**config.mk**
```make
export PLATFORM = asap7
export DESIGN_NAME = mceliece_pkc_top
export DESIGN_NICKNAME = d
export VERILOG_FILES = /design/src/rtl/pkc_pkg.sv /design/src/rtl/pkc_syndrome_decoder.sv /design/src/rtl/mceliece_pkc_top.sv
export SDC_FILE = /design/constraint.sdc
export NUM_CORES = 2
export LEC_CHECK = 0
export BUFFER_PORTS_ARGS = -buffer_cell BUFx3_ASAP7_75t_R
export CORE_MARGIN = 0.5
export CORE_UTILIZATION = 60
export CORNER = BC
export CTS_BUF_LIST = BUFx2_ASAP7_75t_R
export CTS_CLUSTER_SIZE = 20
export DETAILED_ROUTE_END_ITERATION = 8
export GPL_ROUTABILITY_DRIVEN = 0
export PLACE_DENSITY = 0.79
export REMOVE_ABC_BUFFERS = 1
export SYNTH_ARGS = -nofsm -noshare
export SYNTH_HDL_FRONTEND = slang
export SYNTH_SLANG_ARGS = --single-unit
```
**constraint.sdc**
```tcl
# times in ps, capacitances in fF
create_clock -name clk -period 619 [get_ports clk]
set_clock_uncertainty 10 [all_clocks]
set_input_delay 30.95 -clock clk [delete_from_list [all_inputs] [get_ports clk]]
set_output_delay 30.95 -clock clk [all_outputs]
set_load 2 [all_outputs]
```
**src/rtl/pkc_pkg.sv**
```systemverilog
// Shared parameters, FSM state encoding and helpers for the McEliece-style PKC datapath.
package pkc_pkg;
  localparam int unsigned Q        = 3;
  localparam int unsigned T        = 1;
  localparam int unsigned NMSG     = Q * Q;
  localparam int unsigned NCHK     = 2 * T * Q;
  localparam int unsigned K        = NMSG + NCHK;
  localparam int unsigned MAX_ITER = 2 * T + 1;
  localparam int unsigned CNT_W    = $clog2(K + 1);
  localparam int unsigned ITER_W   = $clog2(MAX_ITER + 1);

  typedef enum logic [4:0] {
    IDLE, LD_G, GAP_S, LD_S, GAP_P, LD_P, KEYGEN, KEY_RDY, LD_HR, GAP_HC,
    LD_HC, GAP_SI, LD_SI, GAP_PI, LD_PI, DEC_PERM, DEC_SYN, DEC_UNSCR, DONE
  } pkc_state_e;

  function automatic int unsigned popcnt(input logic [NCHK-1:0] v);
    int unsigned c;
    c = 0;
    for (int unsigned i = 0; i < NCHK; i++)
      if (v[i]) c++;
    return c;
  endfunction
endpackage

```
**src/rtl/pkc_syndrome_decoder.sv**
```systemverilog
// Iterative bit-flipping syndrome decoder; vectors use MSB = index 0.
module pkc_syndrome_decoder
  import pkc_pkg::*;
(
  input  logic            clk,
  input  logic            reset,
  input  logic            i_start,
  input  logic [K-1:0]    i_hrow [NCHK],
  input  logic [NCHK-1:0] i_hcol [K],
  input  logic [K-1:0]    i_c,
  output logic [K-1:0]    o_c,
  output logic            o_done
);
  logic [K-1:0]      r_c;
  logic [ITER_W-1:0] r_iter;
  logic              r_busy;
  logic              r_done;
  logic [NCHK-1:0]   w_syn;
  logic [K-1:0]      w_flip;

  always_comb begin
    w_syn  = '0;
    w_flip = '0;
    for (int unsigned r = 0; r < NCHK; r++)
      w_syn[NCHK-1-r] = ^(i_hrow[r] & r_c);
    // Flip a bit only when every check it participates in is unsatisfied.
    for (int unsigned j = 0; j < K; j++)
      w_flip[K-1-j] = (popcnt(w_syn & i_hcol[j]) == popcnt(i_hcol[j]));
  end

  always_ff @(posedge clk) begin
    if (reset) begin
      r_c    <= '0;
      r_iter <= '0;
      r_busy <= 1'b0;
      r_done <= 1'b0;
    end else if (i_start) begin
      r_c    <= i_c;
      r_iter <= '0;
      r_busy <= 1'b1;
      r_done <= 1'b0;
    end else if (r_busy) begin
      if (w_syn == '0 || r_iter == ITER_W'(MAX_ITER)) begin
        r_busy <= 1'b0;
        r_done <= 1'b1;
      end else begin
        r_c    <= r_c ^ w_flip;
        r_iter <= r_iter + ITER_W'(1);
      end
    end
  end

  assign o_c    = r_c;
  assign o_done = r_done;
endmodule

```
**src/rtl/mceliece_pkc_top.sv**
```systemverilog
// McEliece-style key load, public-key generation, encryption and decryption.
// Optional debug outputs (ciphertext, key_ready) enabled by PKC_DEBUG_PORTS_EN.
module mceliece_pkc_top
  import pkc_pkg::*;
(
  input  logic            clk,
  input  logic            reset,
  input  logic            start,
  input  logic            generator_ready,
  input  logic [K-1:0]    generator,
  input  logic            S_ready,
  input  logic [NMSG-1:0] S,
  input  logic            P_ready,
  input  logic [K-1:0]    P,
  input  logic [NMSG-1:0] message,
  input  logic [K-1:0]    error,
  input  logic            parity_ready,
  input  logic [K-1:0]    parity_check_row,
  input  logic [NCHK-1:0] parity_check_col,
  input  logic            S_inv_ready,
  input  logic [NMSG-1:0] S_inv,
  input  logic            P_inv_ready,
  input  logic [K-1:0]    P_inv,
  output logic [NMSG-1:0] dec_message,
  output logic            dec_msg_ready
`ifdef PKC_DEBUG_PORTS_EN
  ,
  output logic [K-1:0]    ciphertext,
  output logic            key_ready
`endif
);
  pkc_state_e      r_state;
  logic [CNT_W-1:0] r_cnt;
  logic [K-1:0]    r_g    [NMSG];
  logic [NMSG-1:0] r_s    [NMSG];
  logic [K-1:0]    r_p    [K];
  logic [K-1:0]    r_gpub [NMSG];
  logic [K-1:0]    r_hr   [NCHK];
  logic [NCHK-1:0] r_hc   [K];
  logic [NMSG-1:0] r_si   [NMSG];
  logic [K-1:0]    r_pi   [K];
  logic [K-1:0]    r_c;
  logic [K-1:0]    r_cp;
  logic            r_dec_start;
  logic [NMSG-1:0] r_dec_message;
  logic            r_dec_msg_ready;

  logic            w_ready, w_last;
  int unsigned     w_lim;
  logic [NMSG-1:0] w_srow, w_msg;
  logic [K-1:0]    w_sg, w_gp, w_c, w_cp, w_dec_c;
  logic            w_dec_done;

  always_comb begin
    w_ready = 1'b0;
    w_lim   = NMSG;
    case (r_state)
      LD_G:    w_ready = generator_ready;
      LD_S:    w_ready = S_ready;
      LD_P:    begin w_ready = P_ready;      w_lim = K;    end
      KEYGEN:  w_ready = 1'b1;
      LD_HR:   begin w_ready = parity_ready; w_lim = NCHK; end
      LD_HC:   begin w_ready = parity_ready; w_lim = K;    end
      LD_SI:   w_ready = S_inv_ready;
      LD_PI:   begin w_ready = P_inv_ready;  w_lim = K;    end
      default: ;
    endcase
    w_last = (r_cnt == CNT_W'(w_lim - 1));
  end

  always_comb begin
    w_srow = '0;
    w_sg   = '0;
    w_gp   = '0;
    w_c    = '0;
    w_cp   = '0;
    w_msg  = '0;
    for (int unsigned i = 0; i < NMSG; i++)
      if (r_cnt == CNT_W'(i)) w_srow = r_s[i];
    for (int unsigned k = 0; k < NMSG; k++)
      if (w_srow[NMSG-1-k]) w_sg ^= r_g[k];
    for (int unsigned j = 0; j < K; j++)
      w_gp[K-1-j] = ^(w_sg & r_p[j]);
    for (int unsigned i = 0; i < NMSG; i++)
      if (message[NMSG-1-i]) w_c ^= r_gpub[i];
    w_c = w_c ^ error;
    for (int unsigned j = 0; j < K; j++)
      w_cp[K-1-j] = ^(r_c & r_pi[j]);
    for (int unsigned i = 0; i < NMSG; i++)
      if (r_cp[K-1-i]) w_msg ^= r_si[i];
  end

  pkc_syndrome_decoder u_dec (
    .clk     (clk),
    .reset   (reset),
    .i_start (r_dec_start),
    .i_hrow  (r_hr),
    .i_hcol  (r_hc),
    .i_c     (r_cp),
    .o_c     (w_dec_c),
    .o_done  (w_dec_done)
  );

  always_ff @(posedge clk) begin
    if (reset) begin
      r_state         <= IDLE;
      r_cnt           <= '0;
      r_c             <= '0;
      r_cp            <= '0;
      r_dec_start     <= 1'b0;
      r_dec_message   <= '0;
      r_dec_msg_ready <= 1'b0;
      for (int unsigned i = 0; i < NMSG; i++) begin
        r_g[i] <= '0; r_s[i] <= '0; r_gpub[i] <= '0; r_si[i] <= '0;
      end
      for (int unsigned i = 0; i < K; i++) begin
        r_p[i] <= '0; r_hc[i] <= '0; r_pi[i] <= '0;
      end
      for (int unsigned i = 0; i < NCHK; i++) r_hr[i] <= '0;
    end else begin
      // One shared word/row counter serves every load state and KEYGEN.
      if (w_ready) r_cnt <= w_last ? '0 : r_cnt + CNT_W'(1);
      case (r_state)
        IDLE:    if (start) r_state <= LD_G;
        LD_G:    if (generator_ready) begin
                   for (int unsigned i = 0; i < NMSG; i++)
                     if (r_cnt == CNT_W'(i)) r_g[i] <= generator;
                   if (w_last) r_state <= GAP_S;
                 end
        GAP_S:   r_state <= LD_S;
        LD_S:    if (S_ready) begin
                   for (int unsigned i = 0; i < NMSG; i++)
                     if (r_cnt == CNT_W'(i)) r_s[i] <= S;
                   if (w_last) r_state <= GAP_P;
                 end
        GAP_P:   r_state <= LD_P;
        LD_P:    if (P_ready) begin
                   for (int unsigned i = 0; i < K; i++)
                     if (r_cnt == CNT_W'(i)) r_p[i] <= P;
                   if (w_last) r_state <= KEYGEN;
                 end
        KEYGEN:  begin
                   for (int unsigned i = 0; i < NMSG; i++)
                     if (r_cnt == CNT_W'(i)) r_gpub[i] <= w_gp;
                   if (w_last) r_state <= KEY_RDY;
                 end
        KEY_RDY: if (parity_ready) begin
                   r_c     <= w_c;
                   r_state <= LD_HR;
                 end
        LD_HR:   if (parity_ready) begin
                   for (int unsigned i = 0; i < NCHK; i++)
                     if (r_cnt == CNT_W'(i)) r_hr[i] <= parity_check_row;
                   if (w_last) r_state <= GAP_HC;
                 end
        GAP_HC:  r_state <= LD_HC;
        LD_HC:   if (parity_ready) begin
                   for (int unsigned i = 0; i < K; i++)
                     if (r_cnt == CNT_W'(i)) r_hc[i] <= parity_check_col;
                   if (w_last) r_state <= GAP_SI;
                 end
        GAP_SI:  r_state <= LD_SI;
        LD_SI:   if (S_inv_ready) begin
                   for (int unsigned i = 0; i < NMSG; i++)
                     if (r_cnt == CNT_W'(i)) r_si[i] <= S_inv;
                   if (w_last) r_state <= GAP_PI;
                 end
        GAP_PI:  r_state <= LD_PI;
        LD_PI:   if (P_inv_ready) begin
                   for (int unsigned i = 0; i < K; i++)
                     if (r_cnt == CNT_W'(i)) r_pi[i] <= P_inv;
                   if (w_last) r_state <= DEC_PERM;
                 end
        DEC_PERM: begin
                   r_cp        <= w_cp;
                   r_dec_start <= 1'b1;
                   r_state     <= DEC_SYN;
                 end
        DEC_SYN: begin
                   r_dec_start <= 1'b0;
                   if (w_dec_done) begin
                     r_cp    <= w_dec_c;
                     r_state <= DEC_UNSCR;
                   end
                 end
        DEC_UNSCR: begin
                   r_dec_message   <= w_msg;
                   r_dec_msg_ready <= 1'b1;
                   r_state         <= DONE;
                 end
        DONE:    ;
        default: r_state <= IDLE;
      endcase
    end
  end

  assign dec_message   = r_dec_message;
  assign dec_msg_ready = r_dec_msg_ready;
`ifdef PKC_DEBUG_PORTS_EN
  assign ciphertext = r_c;
  assign key_ready  = (r_state >= KEY_RDY);
`endif
endmodule

```
## Word-level counts from Yosys, hierarchy flattened

Memory sizes are Yosys's and may differ from the RTL's.
Index checks and enable logic that the tools add are counted.

| operators by class | value |
|---|---|
| add/subtract/negate cells | 153 |
| equal/unequal tests | 68 |
| muxes and demuxes | 585 |
| bitwise operators | 145 |
| reduce and logical (&&, ||, !) cells | 72 |

Operators by type and width:

| cell | count |
|---|---|
| 2-to-1 mux 32 bit | 150 |
| adder 32 x 1 -> 32 bit, second input constant | 120 |
| 2-to-1 mux 15 bit | 70 |
| AND 15 bit | 36 |
| XOR reduction 15 bit | 36 |
| == test 32 bit | 15 |
| 2-to-1 mux 9 bit | 36 |
| 2-to-1 mux 1 bit | 305 |
| XOR 15 bit | 18 |
| one-hot mux 5 bit (19 select lines) | 1 |
| AND 6 bit | 15 |
| 2-to-1 mux 5 bit | 18 |
| XOR 9 bit | 8 |
| bitwise OR 1 bit | 66 |
| AND reduction 3 bit | 21 |
| adder 1 x 1 -> 2 bit, second input constant | 30 |
| == test 5 x 4 -> 1 bit, second input constant | 8 |
| inequality test 2 bit, second input constant | 18 |
| one-hot mux 15 bit (2 select lines) | 1 |
| == test 4 bit, second input constant | 7 |
| == test 5 x 3 -> 1 bit, second input constant | 4 |
| AND reduction 19 bit | 1 |
| == test 4 x 3 -> 1 bit, second input constant | 4 |
| == test 5 bit, second input constant | 3 |
| other kinds (23) | 32 |

| storage, ports and cells | value |
|---|---|
| flip-flop bits (word level) | 249 |
| memory bits (writable) | 882 |
| input port bits | 117 |
| output and inout port bits | 10 |
| word-level logic and storage cells | 1,061 |
| memories | 6 |

Memory list:

| memory | words | bits a word | read ports | clocked after memory_dff | wr ports | line | RTL |
|---|---|---|---|---|---|---|---|
| r_p | 15 | 15 | 15 | 0 | 15 | mceliece_pkc_top.sv:36 | `logic [K-1:0] r_p [K];` |
| r_pi | 15 | 15 | 15 | 0 | 15 | mceliece_pkc_top.sv:41 | `logic [K-1:0] r_pi [K];` |
| r_g | 9 | 15 | 9 | 0 | 9 | mceliece_pkc_top.sv:34 | `logic [K-1:0] r_g [NMSG];` |
| r_gpub | 9 | 15 | 9 | 0 | 9 | mceliece_pkc_top.sv:37 | `logic [K-1:0] r_gpub [NMSG];` |
| r_s | 9 | 9 | 9 | 0 | 9 | mceliece_pkc_top.sv:35 | `logic [NMSG-1:0] r_s [NMSG];` |
| r_si | 9 | 9 | 9 | 0 | 9 | mceliece_pkc_top.sv:40 | `logic [NMSG-1:0] r_si [NMSG];` |

## Longest topological paths before layout

| logic depth | value |
|---|---|
| word-level depth | 30 |
| depth in mapped cells | 21 |
| gate-level depth less buffers | 19 |

## Modules after synthesis

A second synthesis with hierarchy kept.

| second synthesis, totals | value |
|---|---|
| cell total of the unflattened synthesis | 7,548 |
| area total of the unflattened synthesis | 982.415 µm² |

By module, submodules not included:

| module | instances | cells each | area an instance (µm²) | sequential area each (µm²) |
|---|---|---|---|---|
| mceliece_pkc_top | 1 | 6,196 | 834.690 | 324.259 |
| pkc_syndrome_decoder | 1 | 1,352 | 147.725 | 5.540 |

## Worst setup path before layout

Ideal clock, no wire load.

| timing | value |
|---|---|
| kind | register to register |
| start | register u_dec.r_c[11], in the netlist u_dec.o_c[11] |
| end | register u_dec.r_c[3], in the netlist u_dec.o_c[3] |
| setup time | 15.0 ps |
| data arrival time | 485.4 ps |
| data required time | 594.0 ps |
| slack | 108.6 ps |
| stages on the path, launching flop included | 22 |
| path buffers | 2 |
| period minus slack after synthesis | 510.4 ps |
| cell sequence | DFFHQNx1 -> BUFx3 -> OR2x2 -> XNOR2x2 -> XNOR2x2 -> XNOR2x2 -> XOR2x2 -> BUFx2 -> AOI211x1 -> OA21x2 -> OA21x2 -> OA21x2 -> INVx1 -> FAx1 -> INVx1 -> AND3x1 -> OA31x2 -> AO31x2 -> OA31x2 -> XNOR2x2 -> AO21x1 -> AND2x2 |

| between the ends | value |
|---|---|
| longest elaborated chain between the ends | 19 |
| elaborated cells on any way between the ends | 33 |
| classes of those cells | 5 x add/sub; 2 x eq/ne; 9 x mux; 8 x bitwise; 9 x reduce/logical |

Ends and longest elaborated chain:

| what | line | RTL |
|---|---|---|
| start, declared | pkc_syndrome_decoder.sv:14 | `logic [K-1:0] r_c;` |
| start signal, assigned | pkc_syndrome_decoder.sv:38 | `r_c <= i_c;` |
| start signal, assigned | pkc_syndrome_decoder.sv:47 | `r_c <= r_c ^ w_flip;` |
| AND 15 bit | pkc_syndrome_decoder.sv:25 | `w_syn[NCHK-1-r] = ^(i_hrow[r] & r_c);` |
| XOR reduction 15 bit | pkc_syndrome_decoder.sv:25 |  |
| AND 6 bit | pkc_syndrome_decoder.sv:28 | `w_flip[K-1-j] = (popcnt(w_syn & i_hcol[j]) == popcnt(i_hcol[j]));` |
| 2-to-1 mux 1 bit | pkc_pkg.sv:21 | `if (v[i]) c++;` |
| adder 1 x 1 -> 2 bit | pkc_pkg.sv:21 |  |
| 2-to-1 mux 32 bit | pkc_pkg.sv:21 |  |
| adder 32 x 1 -> 32 bit | pkc_pkg.sv:21 |  |
| 2-to-1 mux 32 bit | pkc_pkg.sv:21 |  |
| (+3 left out) | -- |  |
| 2-to-1 mux 32 bit | pkc_pkg.sv:21 |  |
| adder 32 x 1 -> 32 bit | pkc_pkg.sv:21 |  |
| 2-to-1 mux 32 bit | pkc_pkg.sv:21 |  |
| == test 32 bit | pkc_syndrome_decoder.sv:28 |  |
| XOR 15 bit | pkc_syndrome_decoder.sv:47 |  |
| 2-to-1 mux 15 bit | pkc_syndrome_decoder.sv:43 | `if (w_syn == '0 \|\| r_iter == ITER_W'(MAX_ITER)) begin` |
| 2-to-1 mux 15 bit | pkc_syndrome_decoder.sv:42 | `end else if (r_busy) begin` |
| 2-to-1 mux 15 bit | pkc_syndrome_decoder.sv:37 | `end else if (i_start) begin` |

Parallel ways exist; a longest one is shown, timed or not. The select of a mux whose other input is x is not followed.
A chain may end at the register's enable or synchronous reset.

==> run summary <==
min cycle time layout - 581 ps
I/O pin cnt - 127
Slew headroom - 0.193
PD cells - 5040 nW/um2
global-route usage over all layers - 0.143
max cap viols - 0
syn_area_per_cell - 0.134 um2
fin cells - 8277
Clock Pin Slew Worst Setup and Hold Paths - 21 ps
CP max stage delay - 66 ps
crit-path cells - BUFx3 -> OR4x2 -> OA22x2 -> AND3x1 -> BUFx3 -> NOR2x1 -> XNOR2x2 -> XNOR2x2 -> XNOR2x2 -> OR2x2 -> XNOR2x2 -> XNOR2x1 -> XNOR2x1 -> XNOR2x2 -> OAI22x1
clock root buffer - BUFx2
Yosys top cell by area - DFFHQNx1
synthesis-stage register bit count - 1131
die area - 1690 um2
Final Util - 0.640
DP Wirelength - 12700 um
Synth top cells by count - DFFHQNx1 (1131), NOR2x1 (947), XNOR2x2 (694)
most numerous cell in the Yosys netlist - DFFHQNx1
fill count - 7848
Hold Slack - 16.5 ps
Post-Syn Instances - 7202
cell mode on critical path - XNOR2x2
Via-to-Cell Ratio - 7.81
share of cells above drive strength 1 - 0.412
share of power burned in registers - 0.555
Worst Path Max Fanout - 28
Setup CP Type - flop to flop
area of the mapped netlist - 963 um2
end of the worst register-to-register path - r_gpub[0][57]
P_leak - 0.687 uW
Final setup viols - 0
Reg2Reg Depth - 15
# rows - 148
H-tree Lvls - 4
via count - 64600
Hold Crit Start - S_inv[4]
final net count - 7923
flop-to-flop setup slack - 38 ps
final wirelength - 20500 um
CP Launch Type - flop
DP Cell Count - 7163
top_reg_cell synth - DFFHQNx1
Worst Hold Class - input port to flop
Worst Hold End - r_si[0][76]
mean routed wirelength per cell - 2.48 um
Slew Limit Fails - 0
Core Box Area - 1600 um2
Critical Path End Type - flop
Port-buffer cells - 126
maximum VDD drop - 0.00269 V
Final ANT Viol Nets - 0
Ys Warns - 3
Fin. Hold Viols - 0
Async SR Flop Fraction - 0
clock share of power - 0.317
pin count of the biggest net entering global routing - 139
CP max stage cell - DFFHQNx1
CTS tree - built
RSZ-0062 raised after global routing - no
drt initial violations - 1518
Netlist cell types - 49
Starting Density - 0.602
hold depth - 9
internal power - 3700 uW
n_diodes - 0
sw power - 1460 uW
Highest Clock Rate - 1720 MHz
DRT Pass-1 Iters - 4
CTS Buffer Depth - 3
Slew @ Worst Pin - 258 ps
fin crit share - 0.938
status - complete, no violations
Die W - 41.1 um
worst reg2reg path startpoint - r_cnt[0]
switch share - 0.284
synth-to-layout area growth - 6.35%
worst skew pair latency - 113 ps
Crit path arrival time - 664 ps
Setup TNS - 0 ps
Synth top area share - 0.343
first-pass GRT wire length - 31200 um
GRT Residual Overflow - 0
post-synthesis sequential area ratio - 0.343
DRC - 0
setup bufs post-CTS - 0
vias in the first global route - 58200
Critical Path RT - 703 ps
dominant cells by area after synthesis - DFFHQNx1 (34%), XNOR2x2 (12%), NOR2x1 (8.6%)
CTS Sinks - 1131
cts repair resizes - 0
Die H - 41.1 um
Combinational Power Share - 0.128
cell area after layout - 1020 um2
placed cell area - 942 um2
TritonCTS Buffers - 194
hold bufs inserted after CTS - 773
[registers in the layout, indices dropped and copies added, names as in the netlist, 2 cells and up]
signal and count:
r_hc 90, r_gpub 135, r_hr 90, r_pi 225
r_cp 15, r_g 135, u_dec.r_iter 2, r_c 15
r_s 81, dec_message 9, r_state 5, r_cnt 4
r_p 225, r_si 81, u_dec.o_c 15
[worst max-delay path: cells and delay by family, from the launching register on]
kind	cells	cell delay, ps
xor gates and xnor gates	7	200
and+or+nand+nor	4	130
buffers and inverters	2	73
DFF	1	66
AOI/OAI and AO/OA	2	42
[worst max path at each step]
stage,endpoint,cells after the start,from
3_5_place_dp,u_dec.o_c[6],17,u_dec.o_c[7]
5_1_grt,u_dec.o_c[6],17,u_dec.o_c[0]
4_1_cts,r_gpub[0][57],15,r_cnt[0]
2_1_floorplan,r_p[0][60],5,reset
6_report,r_gpub[0][57],15,r_cnt[0]
3_3_place_gp,u_dec.o_c[6],17,u_dec.o_c[7]
[cells by family (layout without fill, tap and decap cells)]
kind of cell               count (synthesis)  in the layout  share of synthesized area
AOI/OAI and AO/OA                       1759           1759                      0.205
DFF                                     1131           1131                      0.343
adders and majority gates                 32             32                    0.00550
and+or+nand+nor                         2350           2350                      0.220
buffers and inverters                    988           1692                     0.0671
xor gates and xnor gates                 942            942                      0.160
[power groups by stage]
stage	Combinational, uW	Clock [uW]	Sequential [uW]
floorplan	371	0	2970
global placement	542	0	2970
detailed placement	545	0	2970
CTS	647	1640	2860
global route	681	1740	2860
finish	660	1640	2860
[placed cells by master (no fill, tap or decap), types with 19 or more instances in the layout]
master	n
OR4x1	27
XNOR2x2	694
OA33x2	19
OAI22x1	138
OA22x2	41
BUFx3	160
AND2x2	191
OR2x2	262
NAND2x1	442
AOI21x1	43
AND3x1	96
NOR2x1	947
INVx2	22
NOR2x2	42
DFFHQNx1	1131
OAI21x1	174
AO221x1	20
OA21x2	212
AND4x1	31
OA211x2	385
OR3x1	267
AO21x1	636
INVx1	406
NAND3x1	23
AO211x2	44
XOR2x2	39
XNOR2x1	209
BUFx2	1083
[layout make-up]
type / instances / area [um2] / share of cell area
clock buffers: 282 / 20.6 / 0.0201
clock inverters: 29 / 2.14 / 0.00209
inverters: 412 / 18.2 / 0.0178
multi-input cells: 5083 / 568 / 0.555
flip-flops and latches: 1131 / 330 / 0.322
well taps: 371 / 10.8 / 0.0106
repair buffers: 969 / 73.9 / 0.0722
[stage by stage]
stage | worst slack (ps) | power [uW]
6_report | 38.3 | 5160
5_1_grt | 28.0 | 5280
4_1_cts | 50.9 | 5150
3_5_place_dp | 59.5 | 3510
3_3_place_gp | 66.2 | 3510
2_1_floorplan | -133 | 3350
[per-layer routing]
metal,vias to the layer above,GRT usage,wire length (um)
M3,3888,0.306,10500
M6,0,0,0
M7,-,0,0
M2,35600,0.338,7500
M5,2,0.0220,390
M4,437,0.0282,2150
M1,24700,-,-
No activity file was read; power rests on OpenSTA's default activity.
